### config.mk
export PLATFORM = ihp-sg13g2
export DESIGN_NAME = rf_write_sched
export DESIGN_NICKNAME = d
export VERILOG_FILES = /design/src/rtl/rf_sched_pkg.sv /design/src/rtl/rf_scoreboard.sv /design/src/rtl/rf_write_sched.sv
export SDC_FILE = /design/constraint.sdc
export NUM_CORES = 1
export LEC_CHECK = 0
export BUFFER_PORTS_ARGS = -buffer_cell sg13g2_buf_2
export CAP_MARGIN = 10
export CORE_UTILIZATION = 40
export DETAILED_ROUTE_END_ITERATION = 8
export PLACE_DENSITY = 0.67
export REMOVE_ABC_BUFFERS = 1
export SLEW_MARGIN = 5
export SYNTH_ARGS = -nofsm -noshare
export SYNTH_HDL_FRONTEND = slang
export SYNTH_HIERARCHICAL = 1
export SYNTH_SLANG_ARGS = --single-unit
### constraint.sdc
create_clock -name clk -period 3.05 [get_ports clk]
set_clock_uncertainty 0.1 [all_clocks]
set_input_delay 0.7625 -clock clk [delete_from_list [all_inputs] [get_ports clk]]
set_output_delay 0.7625 -clock clk [all_outputs]
set_load 0.01 [all_outputs]
### src/rtl/rf_sched_pkg.sv
// Shared widths and types for the register-file write scheduler.
package rf_sched_pkg;
   localparam int REG_W  = 5;
   localparam int DATA_W = 32;
   localparam int NREGS  = 32;

   typedef logic [REG_W-1:0]  regsel_t;
   typedef logic [DATA_W-1:0] word_t;
endpackage

### src/rtl/rf_scoreboard.sv
// Scoreboard of registers awaiting a long-latency write, with RAW hazard
// detection for decode and a sticky protocol-error flag.
module rf_scoreboard
   import rf_sched_pkg::*;
(
   input  logic             clk,
   input  logic             n_rst,
   input  logic             mark_en,
   input  logic [REG_W-1:0] mark_sel,
   input  logic             clear_en,
   input  logic [REG_W-1:0] clear_sel,
   input  logic [REG_W-1:0] rsel1,
   input  logic [REG_W-1:0] rsel2,
   output logic [NREGS-1:0] busy,
   output logic             hazard1,
   output logic             hazard2,
   output logic             err
);

   logic [NREGS-1:0] busy_nxt;
   logic             err_set;

   // Next busy vector: clear first so a same-register mark wins.
   always_comb begin
      busy_nxt = busy;
      if (clear_en)
         busy_nxt[clear_sel] = 1'b0;
      if (mark_en && mark_sel != '0)
         busy_nxt[mark_sel] = 1'b1;
      busy_nxt[0] = 1'b0;
   end

   // Protocol violations: double mark without a clear, or a return nobody marked.
   always_comb begin
      err_set = 1'b0;
      if (mark_en && mark_sel != '0 && busy[mark_sel] &&
          !(clear_en && clear_sel == mark_sel))
         err_set = 1'b1;
      if (clear_en && !busy[clear_sel])
         err_set = 1'b1;
   end

   // Hazards bypass a return landing this cycle; the RF makes it readable in time.
   always_comb begin
      hazard1 = busy[rsel1] && !(clear_en && clear_sel == rsel1);
      hazard2 = busy[rsel2] && !(clear_en && clear_sel == rsel2);
   end

   // Scoreboard and sticky error state.
   always_ff @(posedge clk or negedge n_rst) begin
      if (!n_rst) begin
         busy <= '0;
         err  <= 1'b0;
      end else begin
         busy <= busy_nxt;
         if (err_set)
            err <= 1'b1;
      end
   end

endmodule

### src/rtl/rf_write_sched.sv
// Single write-port arbiter for the register file: pipeline writeback (A)
// normally wins, long-latency returns (B) win after MAX_WAIT refusals.
module rf_write_sched
   import rf_sched_pkg::*;
#(
   parameter int unsigned MAX_WAIT = 4
)(
   input  logic              clk,
   input  logic              n_rst,
   input  logic              a_valid,
   input  logic [REG_W-1:0]  a_wsel,
   input  logic [DATA_W-1:0] a_wdat,
   output logic              a_ready,
   input  logic              b_valid,
   input  logic [REG_W-1:0]  b_wsel,
   input  logic [DATA_W-1:0] b_wdat,
   output logic              b_ready,
   input  logic              mark_en,
   input  logic [REG_W-1:0]  mark_sel,
   input  logic [REG_W-1:0]  rsel1,
   input  logic [REG_W-1:0]  rsel2,
   output logic              hazard1,
   output logic              hazard2,
   output logic [NREGS-1:0]  busy,
   output logic              err,
   output logic              rf_wen,
   output logic [REG_W-1:0]  rf_wsel,
   output logic [DATA_W-1:0] rf_wdat
);

   logic [3:0] wait_cnt;
   logic       b_prio;
   logic       a_xfer;
   logic       b_xfer;

   // Arbitration; the two grants are mutually exclusive by construction.
   always_comb begin
      b_prio  = (wait_cnt == 4'(MAX_WAIT));
      a_ready = !(b_prio && b_valid);
      b_ready = !a_valid || b_prio;
      a_xfer  = a_valid && a_ready;
      b_xfer  = b_valid && b_ready;
   end

   // Write-port mux; r0 writes are accepted but never enabled.
   always_comb begin
      rf_wsel = '0;
      rf_wdat = '0;
      if (b_xfer) begin
         rf_wsel = b_wsel;
         rf_wdat = b_wdat;
      end else if (a_xfer) begin
         rf_wsel = a_wsel;
         rf_wdat = a_wdat;
      end
      rf_wen = (a_xfer || b_xfer) && rf_wsel != '0;
   end

   // Starvation counter: counts consecutive B refusals, saturating at MAX_WAIT.
   always_ff @(posedge clk or negedge n_rst) begin
      if (!n_rst)
         wait_cnt <= '0;
      else if (!b_valid || b_xfer)
         wait_cnt <= '0;
      else if (!b_prio)
         wait_cnt <= wait_cnt + 4'd1;
   end

   rf_scoreboard u_sb (
      .clk       (clk),
      .n_rst     (n_rst),
      .mark_en   (mark_en),
      .mark_sel  (mark_sel),
      .clear_en  (b_xfer),
      .clear_sel (b_wsel),
      .rsel1     (rsel1),
      .rsel2     (rsel2),
      .busy      (busy),
      .hazard1   (hazard1),
      .hazard2   (hazard2),
      .err       (err)
   );

endmodule
Yosys cells after proc, flatten, opt, wreduce, memory -nomap -nowiden
Cells that the tools add are included.
{"block": "classes", "n_reduce_logical": 27, "n_mux": 22, "bitwise_logic": 3, "n_eq_ne": 5, "order_cmp": 6, "addsub": 1}
{"cell": "32-bit 2-to-1 mux", "n": 4}
{"cell": "32-bit AND", "n": 1}
{"cell": "32-bit inverter", "n": 1}
{"cell": "32-bit OR", "n": 1}
{"cell": "5-bit by 6-bit less-than comparator with 1-bit output, second input constant", "n": 4}
{"cell": "1-bit binary-select mux with 5-bit select", "n": 4}
{"cell": "5-bit equality test", "n": 3}
{"cell": "1-bit logical AND", "n": 15}
{"cell": "1-bit demux with 5-bit select", "n": 2}
{"cell": "5-bit by 1-bit greater-or-equal comparator with 1-bit output, second input constant", "n": 2}
{"cell": "5-bit 2-to-1 mux", "n": 2}
{"cell": "5-bit nonzero test", "n": 2}
{"cell": "1-bit 2-to-1 mux", "n": 8}
{"cell": "4-bit 2-to-1 mux", "n": 2}
{"cell": "1-bit zero test", "n": 7}
{"cell": "4-bit by 1-bit adder with 4-bit output, second input constant", "n": 1}
{"cell": "4-bit by 3-bit equality test with 1-bit output, second input constant", "n": 1}
{"cell": "1-bit logical OR", "n": 3}
{"cell": "2-bit by 1-bit inequality test with 1-bit output, second input constant", "n": 1}
{"block": "totals", "regBits": 36, "out_inout_bits": 75, "input_bits": 94, "elab_cells": 67}

Logic depth before layout (Yosys ltp)
Gate-level depths: netlist (run 1).
{"block": "logic_depth", "ltp_word": 9, "ltp_mapped": 9, "mapped_depth_nobuf": 7}

By module
The synthesis (run 1) kept the hierarchy.
{"mod": "rf_scoreboard", "cells_per_inst": 266, "seq_area_each_um2": 1567.6, "instances": 1, "area_per_inst_um2": 4789.9}
{"mod": "rf_write_sched", "cells_per_inst": 153, "seq_area_each_um2": 196.0, "instances": 1, "area_per_inst_um2": 1518.7}

Worst setup path after synthesis (run 1)
OpenSTA, ideal clock, no wires.
{"block": "synth_timing", "path_kind": "input to output", "startpoint": "input port rsel2[1]", "endpoint": "output port hazard2", "stages": 7, "required_time_ns": 2.188, "arrival_time_ns": 1.521, "path_slack_ns": 0.667, "n_path_buf": 1, "path_cell_list": "buf_2 > mux4_1 > mux2_1 > nor2_1 > a21oi_1 > mux2_1 > and2_1"}
{"block": "synth_via", "elab_chain_len": 4, "elab_cells_between_ends": 6, "classes_between": "1 x eq/ne; 2 x mux; 3 x reduce/logical"}
{"item": "start, declared", "line": "rf_write_sched.sv:21", "text": "input logic [REG_W-1:0] rsel2,"}
{"item": "parallel branches: the longest is 3 deep, another holds 1-bit binary-select mux with 5-bit select"}
{"item": "1-bit logical AND *", "line": "rf_scoreboard.sv:46", "text": "hazard2 = busy[rsel2] && !(clear_en && clear_sel == rsel2);"}
{"item": "end, declared", "line": "rf_write_sched.sv:23", "text": "output logic hazard2,"}
Mark *: on every way between the ends. The select of a mux whose other input is x is not followed.

Worst setup path in the final report (run 1)
{"block": "layout_timing", "startpoint": "input port b_valid", "endpoint": "output port rf_wdat[16]"}
{"block": "layout_via", "elab_chain_len": 5, "elab_cells_between_ends": 6, "classes_between": "2 x mux; 4 x reduce/logical"}
{"item": "start, declared", "line": "rf_write_sched.sv:14", "text": "input logic b_valid,"}
{"item": "1-bit logical AND", "line": "rf_write_sched.sv:39", "text": "a_ready = !(b_prio && b_valid);"}
{"item": "1-bit zero test", "line": "rf_write_sched.sv:39"}
{"item": "1-bit logical AND", "line": "rf_write_sched.sv:41", "text": "a_xfer = a_valid && a_ready;"}
{"item": "32-bit 2-to-1 mux", "line": "rf_write_sched.sv:52", "text": "end else if (a_xfer) begin"}
{"item": "32-bit 2-to-1 mux *", "line": "rf_write_sched.sv:49", "text": "if (b_xfer) begin"}
{"item": "end, declared", "line": "rf_write_sched.sv:28", "text": "output logic [DATA_W-1:0] rf_wdat"}
Mark *: on every way between the ends. The rest lies on a longest branch, timed or not.

==> results of run 1 <==
logic make-up after synthesis:
family                    count (synthesis)  synth area share
and+or+nand+nor                         129             0.187
AOI/OAI and AO/OA                       123             0.181
buffers and inverters                    75             0.118
muxes                                    38             0.195
DFF                                      36             0.280
xor gates and xnor gates                 17            0.0391
other                                     1           0.00115
worst min path at each step:
stage / from / to / slack, ns
6_report: wait_cnt[2]$_DFF_PN0_ / wait_cnt[2]$_DFF_PN0_ / 0.21
5_1_grt: wait_cnt[2]$_DFF_PN0_ / wait_cnt[2]$_DFF_PN0_ / 0.23
4_1_cts: wait_cnt[2]$_DFF_PN0_ / wait_cnt[2]$_DFF_PN0_ / 0.22
3_5_place_dp: wait_cnt[2]$_DFF_PN0_ / wait_cnt[2]$_DFF_PN0_ / 0.20
3_3_place_gp: wait_cnt[2]$_DFF_PN0_ / wait_cnt[2]$_DFF_PN0_ / 0.19
2_1_floorplan: wait_cnt[2]$_DFF_PN0_ / wait_cnt[2]$_DFF_PN0_ / 0.17
worst max-delay path: cells and delay by family:
family	cells	cell delay, ns
simple gates	2	0.26
compound gates	1	0.10
buf+inv	5	0.58
cell type report:
cell class | instances | area share
clock buffer | 9 | 0.0169
timing repair buffer | 208 | 0.234
tie | 1 | 0.000938
clock inverter | 4 | 0.00281
sequential | 36 | 0.228
inverter | 38 | 0.0267
multi-input combinational | 307 | 0.491
stage by stage:
stage / cell area [um2] / total power, mW / utilization / instances / setup slack, ns
finish: 7740 / 1.62 / 0.511 / 603 / 0.487
detailed placement: 7590 / 1.40 / 0.501 / 590 / 0.487
global placement: 7590 / 1.39 / 0.501 / 590 / 0.529
global route: 7740 / 1.69 / 0.511 / 603 / 0.393
CTS: 7740 / 1.62 / 0.511 / 603 / 0.484
floorplan: 5770 / 1.10 / - / 382 / 0.350
cell usage after synthesis (6+ instances only):
master and n:
buf_2 11, buf_8 10, mux2_1 11, o21ai_1 108, nor2_1 7, nor4_1 6, nand2_1 17, nand3_1 50
xor2_1 12, dfrbpq_1 36, inv_1 38, mux4_1 27, nor2b_1 15, buf_1 13, a21oi_1 8, nand2b_1 11
registers in the layout (all words and copies together) (netlist names):
signal and count:
u_sb/err 1, wait_cnt 4, u_sb/busy 31
metal layers:
layer | wire length [um] | share of wire
Metal2 | 9190 | 0.48
Metal3 | 9250 | 0.48
Metal4 | 681 | 0.036
Metal5 | 36 | 0.0019
power by group:
group	total (mW)	switching, mW	internal, mW
clock network	0.220	0.107	0.112
logic	0.513	0.241	0.273
registers	0.886	0.130	0.756
total	1.62	0.478	1.14
cells in the final DEF (no fill, tap or decap):
cell type,instances
nor2_1,7
nor3_1,2
buf_2,167
buf_1,41
tielo,1
a22oi_1,4
xnor2_1,5
nand3_1,50
dfrbpq_1,36
mux4_1,27
mux2_1,11
a21oi_1,8
xor2_1,12
and3_1,1
nor2b_1,15
nand2b_1,11
nand4_1,2
nand2_1,17
or3_1,2
a221oi_1,3
and2_1,5
or4_1,2
inv_1,42
buf_4,9
nand2_2,1
nor4_1,6
nand3b_1,3
o21ai_1,108
nand2b_2,1
or2_1,4
==> out/metrics.csv, run 1 <==
metric,value,unit
Slew headroom,0.813,
TritonCTS clock tree,built,
"FF+latch count, synth",36,
synthesis warning total,4,
fin crit period,2.56,ns
Syn Inst Count,419,
Metal3 Track Usage GR,0.157,
reg-to-reg startpoint,wait_cnt[0]$_DFF_PN0_,
via count,3944,
ranking of synthesized cells by area,"dfrbpq_1, mux4_1, o21ai_1",
CTS Buf Count,9,
Unique masters post-synth,32,
Die Y,161,um
Max Freq,0.390,GHz
Final Slew Violations,0,
Worst Setup End Kind,output port,
drc violations,0,
post-CTS setup buffer count,0,
critical path start-end classification,in -> out,
sequential-to-total area share from yosys stat,0.280,
Final Hold Fails,0,
CTS Buffer Depth,2,
Metal4 Use GR,0.00193,
hold bufs inserted after CTS,0,
Routed Antenna Nets,0,
Initial Util,0.416,
Worst-Margin Slew,0.468,ns
P_leak,509,nW
pins over their fanout limit,0,
final net count,695,
status,completed,
IO Port Bufs,167,
Critical Path Start,b_valid,
CP Capture Point,rf_wdat[16],
synthesized area per cell,15.1,um2
clk root buf,buf_4,
Main synth FF type,dfrbpq_1,
average wire per standard cell,31.8,um
core footprint,0.0152,mm2
worst min path class,reg -> reg,
Ant. Diodes,0,
final setup fails,0,
worst hold stages,2,
GRT busiest layer,Metal2,
PD cells,209,mW/mm2
crit path DAT,1.70,ns
row count,32,
CTS resizes,0,
maxcap violations,0,
VDD IR-drop max,2.95,mV
vias per inst,6.54,
"Slowest-stage cell, CP",buf_1,
number of global-route vias before repair,3838,
H-tree levels,3,
# Taps,0,
cell area after synthesis,0.00631,mm2
first-pass GRT wire length,28300,um
Setup crit start kind,input pin,
DIE AREA,0.0258,mm2
initial antenna violation count,0,
FF-to-FF path depth,7,
Die Wd,161,um
Crit Path Max Fanout,8,
grt Metal2 use,0.235,
grt ovf,0,
drt pass-1 iters,5,
Reg area,0.00176,mm2
RSZ-0062 raised after global routing,false,
largest net degree at the start of global routing,9,
GRT Overall Usage,0.0964,
"CTS clk-pin slew, worst paths",0.04,ns
Max stage delay on crit path,0.19,ns
final WL,19200,um
fill cell count,886,
minimum hold slack,0.210,ns
Skew-Pair Late Insertion Delay,0.22,ns
leading area contributor after synthesis,dfrbpq_1,
TNS Setup,0,ns
Iteration-0 DRC Markers,269,
R2R Setup Slk,1.39,ns
Worst Path Required,2.19,ns
GPL Wtd Cong,0.567,
critical-path cell list,"buf_2, inv_1, or3_1, nand2_2, buf_1, buf_1, o21ai_1, buf_2",
R2R Path End,u_sb/busy[21]$_DFF_PN0_,
Ports,169,
Area Overhead vs Synth,22.7,%
final period utilization,0.840,
area of the multi-input gates,0.00380,mm2
Synth top area share,0.280,
share of cells above drive strength 1,0.295,
clock sinks,36,
HPWL Detailed,15700,um
(Power assumes the default switching activity.)
==> run 2, diff against run 1 <==
ABC_AREA = 1   (was unset)
PLACE_DENSITY = 0.68   (was 0.67)
clock period = 2.3 ns   (was 3.05 ns; I/O delays follow)
==> run 2 against run 1 <==
  * First-iteration DRC count increased by 33%
  * Utilization decreased by 3.7 points
  * Clock-buffer cell count unchanged
  * Hold slack got worse by 0.023 ns
  * Die area increased by 12%
  * Design area increased by 8.9%
  * Register-to-register slack got worse by 0.65 ns
  * Area after synthesis increased by 15%
  * Clock power increased by 40%
  * Routed wire length increased by 18%
==> out/metrics.csv, run 2 <==
metric,value,unit,change
"worst slack, placed",0.0688,ns,-0.419 ns
FF-to-FF path depth,11,,+4
Skew-Pair Late Insertion Delay,0.23,ns,about the same
Metal2 wire length,9530,um,+3.7%
design area,0.00843,mm2,+8.9%
Routed Antenna Nets,0,,unchanged
status,completed,,
reg-to-reg startpoint,wait_cnt[2]$_DFF_PN0_,,
"count leader, synth",o21ai_1,,
final net count,899,,+29%
worst min path class,reg -> reg,,
"FF+latch count, synth",36,,unchanged
"top cells by count, synth","o21ai_1, inv_1, nand2_1, nor2_1, nand2_2",,
sequential-to-total area share from yosys stat,0.243,,-0.0365
PD cells,253,mW/mm2,+21%
"most common cell after layout, fill and taps aside",buf_2,,
CTS Buf Count,9,,unchanged
IO Port Bufs,167,,unchanged
TNS Setup,0,ns,unchanged
hold_sp,wait_cnt[0]$_DFF_PN0_,,
Ports,169,,unchanged
drt pass-1 iters,5,,unchanged
Die Y,170,um,+5.7%
clock sinks,36,,unchanged
TritonCTS clock tree,built,,
"CTS clk-pin slew, worst paths",0.04,ns,about the same
Max Freq,0.461,GHz,
via count,4894,,+24%
final WL,22500,um,+18%
Die Wd,170,um,+5.7%
initial antenna violation count,0,,unchanged
P_leak,619,nW,+22%
H-tree levels,3,,unchanged
Main synth FF type,dfrbpq_1,,
first-pass GRT wire length,34100,um,+20%
average wire per standard cell,27.9,um,-12%
cell area after synthesis,0.00726,mm2,+15%
GRT busiest layer,Metal2,,
final setup fails,0,,unchanged
Slew headroom,0.878,,+0.0650
final period utilization,0.943,,
Metal3 Track Usage GR,0.191,,+0.0337
Syn Inst Count,625,,+49%
Synth top area share,0.243,,-0.0365
grt Metal2 use,0.230,,-0.00546
synthesized area per cell,11.6,um2,-23%
Min-Delay Endpoint,wait_cnt[0]$_DFF_PN0_,,
Area Overhead vs Synth,16.1,%,
maxcap violations,0,,unchanged
hold bufs inserted after CTS,0,,unchanged
grt ovf,0,,unchanged
GRT Overall Usage,0.105,,+0.00878
VDD IR-drop max,8.08,mV,+170%
crit path DAT,1.49,ns,-0.21 ns
leading area contributor after synthesis,dfrbpq_1,,
DIE AREA,0.0288,mm2,+12%
Initial Util,0.408,,-0.00814
pins over their fanout limit,0,,unchanged
Worst-Margin Slew,0.305,ns,-0.163 ns
Largest regs,"u_sb/busy (31), wait_cnt (4), u_sb/err (1)",,
GPL Wtd Cong,0.656,,+16%
RSZ-0062 raised after global routing,false,,
ranking of synthesized cells by area,"dfrbpq_1, o21ai_1, nand2_2",,
Final Slew Violations,0,,unchanged
critical path start-end classification,in -> out,,
HPWL Detailed,18700,um,+19%
Final Hold Fails,0,,unchanged
most frequent cells in the layout,"buf_2, o21ai_1, inv_1",,
Worst Setup End Kind,output port,,
Crit Path Max Fanout,8,,unchanged
Top reg by flops,u_sb/busy,,
share of cells above drive strength 1,0.337,,+0.0419
worst hold stages,1,,-1
R2R Path End,u_sb/err$_DFFE_PN0P_,,
fin crit period,2.17,ns,
# Taps,0,,unchanged
core footprint,0.0178,mm2,+17%
clk root buf,buf_4,,
drc violations,0,,unchanged
"Cell Area, Placed",0.00828,mm2,+9.1%
max FFs per register,31,,unchanged
R2R Setup Slk,0.74,ns,-0.65 ns
Ant. Diodes,0,,unchanged
Setup crit start kind,input pin,,
post-route setup slack,0.131,ns,-0.356 ns
Unique masters post-synth,29,,-9.4%
Iteration-0 DRC Markers,359,,+33%
vias per inst,6.06,,-7.3%
Worst Path Required,1.62,ns,-0.57 ns
synthesis warning total,4,,unchanged
largest net degree at the start of global routing,9,,unchanged
Metal4 Use GR,0.00285,,+0.000920
CTS Buffer Depth,2,,unchanged
row count,35,,+9.4%
number of global-route vias before repair,4886,,+27%
Metal3 wire len,11700,um,+26%
Metal4 WL,1290,um,+89%
## run 2: cells by family (layout without fill, tap and decap cells)
logic type,after synthesis,count (layout),synth area share
other,1,1,0.00100
AO/OA/AOI/OAI,163,163,0.208
buffers and inverters,127,309,0.183
AND/OR/NAND/NOR,294,294,0.357
XOR/XNOR,4,4,0.00800
flip-flops,36,36,0.243
## run 2: how the worst max path moves through the flow
stage,start,endpoint,slack [ns],cells past startpoint
4_1_cts,a_valid,rf_wdat[28],0.07,8
6_report,a_valid,rf_wdat[28],0.13,8
3_3_place_gp,a_valid,rf_wdat[25],0.12,8
3_5_place_dp,a_valid,rf_wdat[28],0.07,8
2_1_floorplan,a_valid,hazard1,-0.13,7
5_1_grt,a_valid,rf_wdat[11],0.07,8
## run 2: power by group
group | switching [mW] | internal, mW | total (mW)
registers | 0.115 | 1.00 | 1.12
clock network | 0.159 | 0.149 | 0.308
logic | 0.421 | 0.283 | 0.703
total | 0.694 | 1.44 | 2.13
## run 2: worst max-delay path: stages
cell and delay (ns):
buf_2 0.09, nand2_2 0.07, and2_2 0.19, buf_2 0.16, buf_2 0.18, nand2_2 0.07, o21ai_1 0.05, buf_2 0.11
## run 2: repair_timing
action | in CTS | in global routing
setup buffers | 0 | 0
gates resized for setup | 0 | 1
setup endpoints to repair | 0 | 9
## run 2: area by class of cell
type                       count  area, um2
tie                            1       7.26
inverter                      89        524
sequential                    36       1760
multi-input combinational    461       4160
clock inverter                 4       21.8
timing repair buffer         207       1820
fill                        1158       9350
clock buffer                   9        131
## run 2: through the flow
stage,utilization,std cells,power (mW),hold WS [ns]
3_5_place_dp,0.465,794,1.83,0.176
2_1_floorplan,-,587,1.44,0.157
3_3_place_gp,0.465,794,1.81,0.168
4_1_cts,0.474,807,2.13,0.189
5_1_grt,0.474,807,2.25,0.200
6_report,0.474,807,2.13,0.187
## run 2: routing by layer
metal   share of wire  vias up
Metal5         0.0025        -
Metal4          0.057        9
Metal3           0.52      215
Metal2           0.42     2253
Metal1              -     2417
==> run 3, diff against run 2 <==
CORE_UTILIZATION = 48   (was 40)
PLACE_DENSITY = unset   (was 0.68)
PLACE_DENSITY_LB_ADDON = 0.2   (was unset)
==> run 3 against run 2 <==
  * Die area fell by 13%
  * Routed wire length fell by 2.1%
  * Worst setup slack improved by 0.019 ns
  * Largest power group unchanged
==> out/metrics.csv, run 3 (same netlist as run 2, synthesis figures left out) <==
metric,value,unit,change
status,completed,,
critical-path cell list,"buf_2, nand2_2, and2_1, buf_2, buf_1, nand2_2, o21ai_1, buf_2",,
Metal4 WL,1580,um,+23%
Area Overhead vs Synth,16.3,%,
post-route setup slack,0.150,ns,+0.0191 ns
Non-Filler Instances,809,,+0.25%
largest net degree at the start of global routing,9,,unchanged
drt pass-1 iters,5,,unchanged
CTS Buf Count,9,,unchanged
max FFs per register,31,,unchanged
Worst-Margin Slew,0.343,ns,+0.0387 ns
Slew headroom,0.863,,-0.0154
VDD IR-drop max,3.94,mV,-51%
final net count,901,,+0.22%
"worst slack, placed",0.0977,ns,+0.0289 ns
Ant. Diodes,0,,unchanged
IO Port Bufs,167,,unchanged
Die Wd,158,um,-6.9%
PD cells,253,mW/mm2,about the same
TritonCTS clock tree,built,,
CTS Buffer Depth,2,,unchanged
initial antenna violation count,0,,unchanged
pins over their fanout limit,0,,unchanged
"CTS clk-pin slew, worst paths",0.04,ns,about the same
average wire per standard cell,27.3,um,-2.3%
Metal3 wire len,11200,um,-3.7%
RSZ-0062 raised after global routing,false,,
Max Freq,0.465,GHz,+0.89%
Worst path most repeated cell,buf_2,,
DIE AREA,0.0250,mm2,-13%
vias per inst,6.06,,about the same
Routed Antenna Nets,0,,unchanged
core footprint,0.0148,mm2,-17%
HPWL Detailed,18000,um,-3.7%
grt ovf,0,,unchanged
crit path DAT,1.48,ns,about the same
clk root buf,buf_4,,
Metal2 wire length,9240,um,-3.0%
share of cells above drive strength 1,0.331,,-0.00578
crit path buf inv count,4,,unchanged
Iteration-0 DRC Markers,415,,+16%
# Taps,0,,unchanged
"delay-heaviest family, CP",buffers and inverters,,
FF-to-FF path depth,8,,-3
Crit Path Max Fanout,8,,unchanged
critical path start-end classification,in -> out,,
row count,32,,-8.6%
drc violations,0,,unchanged
final period utilization,0.935,,-0.00830
minimum hold slack,0.184,ns,-0.00323 ns
number of global-route vias before repair,4828,,-1.2%
Skew-Pair Late Insertion Delay,0.23,ns,about the same
"most common cell after layout, fill and taps aside",buf_2,,
post-route total power,2.13,mW,about the same
Ports,169,,unchanged
Crit. path cell count,8,,unchanged
Max stage delay on crit path,0.19,ns,about the same
clock sinks,36,,unchanged
"Slowest-stage cell, CP",buf_1,,
first-pass GRT wire length,32800,um,-3.9%
fin crit period,2.15,ns,-0.0191 ns
Final Hold Fails,0,,unchanged
Worst Setup End Kind,output port,,
GRT Overall Usage,0.118,,+0.0127
Final Slew Violations,0,,unchanged
via count,4902,,+0.16%
Top reg by flops,u_sb/busy,,
most frequent cells in the layout,"buf_2, o21ai_1, inv_1",,
P_leak,434,nW,-30%
GPL Wtd Cong,0.636,,-2.9%
Setup crit start kind,input pin,,
final setup fails,0,,unchanged
worst hold stages,1,,unchanged
H-tree levels,3,,unchanged
maxcap violations,0,,unchanged
Initial Util,0.490,,+0.0820
Largest regs,"u_sb/busy (31), wait_cnt (4), u_sb/err (1)",,
final WL,22100,um,-2.1%
worst min path class,reg -> reg,,
Die Y,158,um,-6.9%
Inst Count DP,796,,+0.25%
Worst Path Required,1.62,ns,about the same
[run 3: changes by cell type in the layout (fill, tap and decap cells not counted)]
cell and delta:
and2_1 +1, and2_2 -1, buf_1 +5, buf_4 +1, buf_2 -4
[run 3: through the flow]
| step | util | TNS (ns) | instance area (um2) |
|---|---|---|---|
| detailed placement | 0.560 | 0 | 8290 |
| floorplan | - | -0.240 | 6450 |
| CTS | 0.570 | 0 | 8440 |
| global route | 0.570 | 0 | 8440 |
| finish | 0.570 | 0 | 8440 |
| global placement | 0.560 | 0 | 8290 |
[run 3: worst register-to-register path: stages (launching register included)]
cell	delay, ns
dfrbpq_1	0.20
nor2_2	0.09
nand2_2	0.08
nand2_2	0.07
and2_1	0.15
buf_1	0.21
nand2_2	0.25
o21ai_1	0.15
o21ai_1	0.07
[run 3: area by class of cell]
type                    instances  area (um2)
clock buffers                   9         131
clock inverters                 4        21.8
fillers                       908        6360
inverters                      89         524
multi-input cells             461        4160
flip-flops and latches         36        1760
tie cells                       1        7.26
repair buffers                209        1840
[run 3: timing repair]
item	CTS	global route
hold endpoints to repair	0	0
endpoints found under the setup margin	0	5
hold buffers	0	0
gates resized for setup	0	2
setup buffers	0	0
[run 3: report_power, final]
| group | switching (mW) | total [mW] | internal [mW] |
|---|---|---|---|
| registers | 0.114 | 1.12 | 1.00 |
| logic | 0.418 | 0.701 | 0.283 |
| clock network | 0.164 | 0.313 | 0.149 |
[run 3: metal layers]
metal   vias to the layer above  track usage  part of all wire
Metal3                      247        0.210              0.51
Metal5                        -            0           0.00045
Metal4                        6      0.00717             0.072
Metal1                     2415            -                 -
Metal2                     2234        0.260              0.42
[run 3: path summary, 6_finish.rpt]
path                                        from                       to  slack, ns
hold / removal             wait_cnt[0]$_DFF_PN0_    wait_cnt[0]$_DFF_PN0_       0.18
max in group asynchronous                  n_rst  u_sb/busy[28]$_DFF_PN0_       1.07
setup / recovery                         a_valid              rf_wdat[20]       0.15
setup reg to reg           wait_cnt[0]$_DFF_PN0_   u_sb/busy[1]$_DFF_PN0_       0.81
hold reg to reg            wait_cnt[0]$_DFF_PN0_    wait_cnt[0]$_DFF_PN0_       0.18
min in group asynchronous                  n_rst  u_sb/busy[20]$_DFF_PN0_       0.48
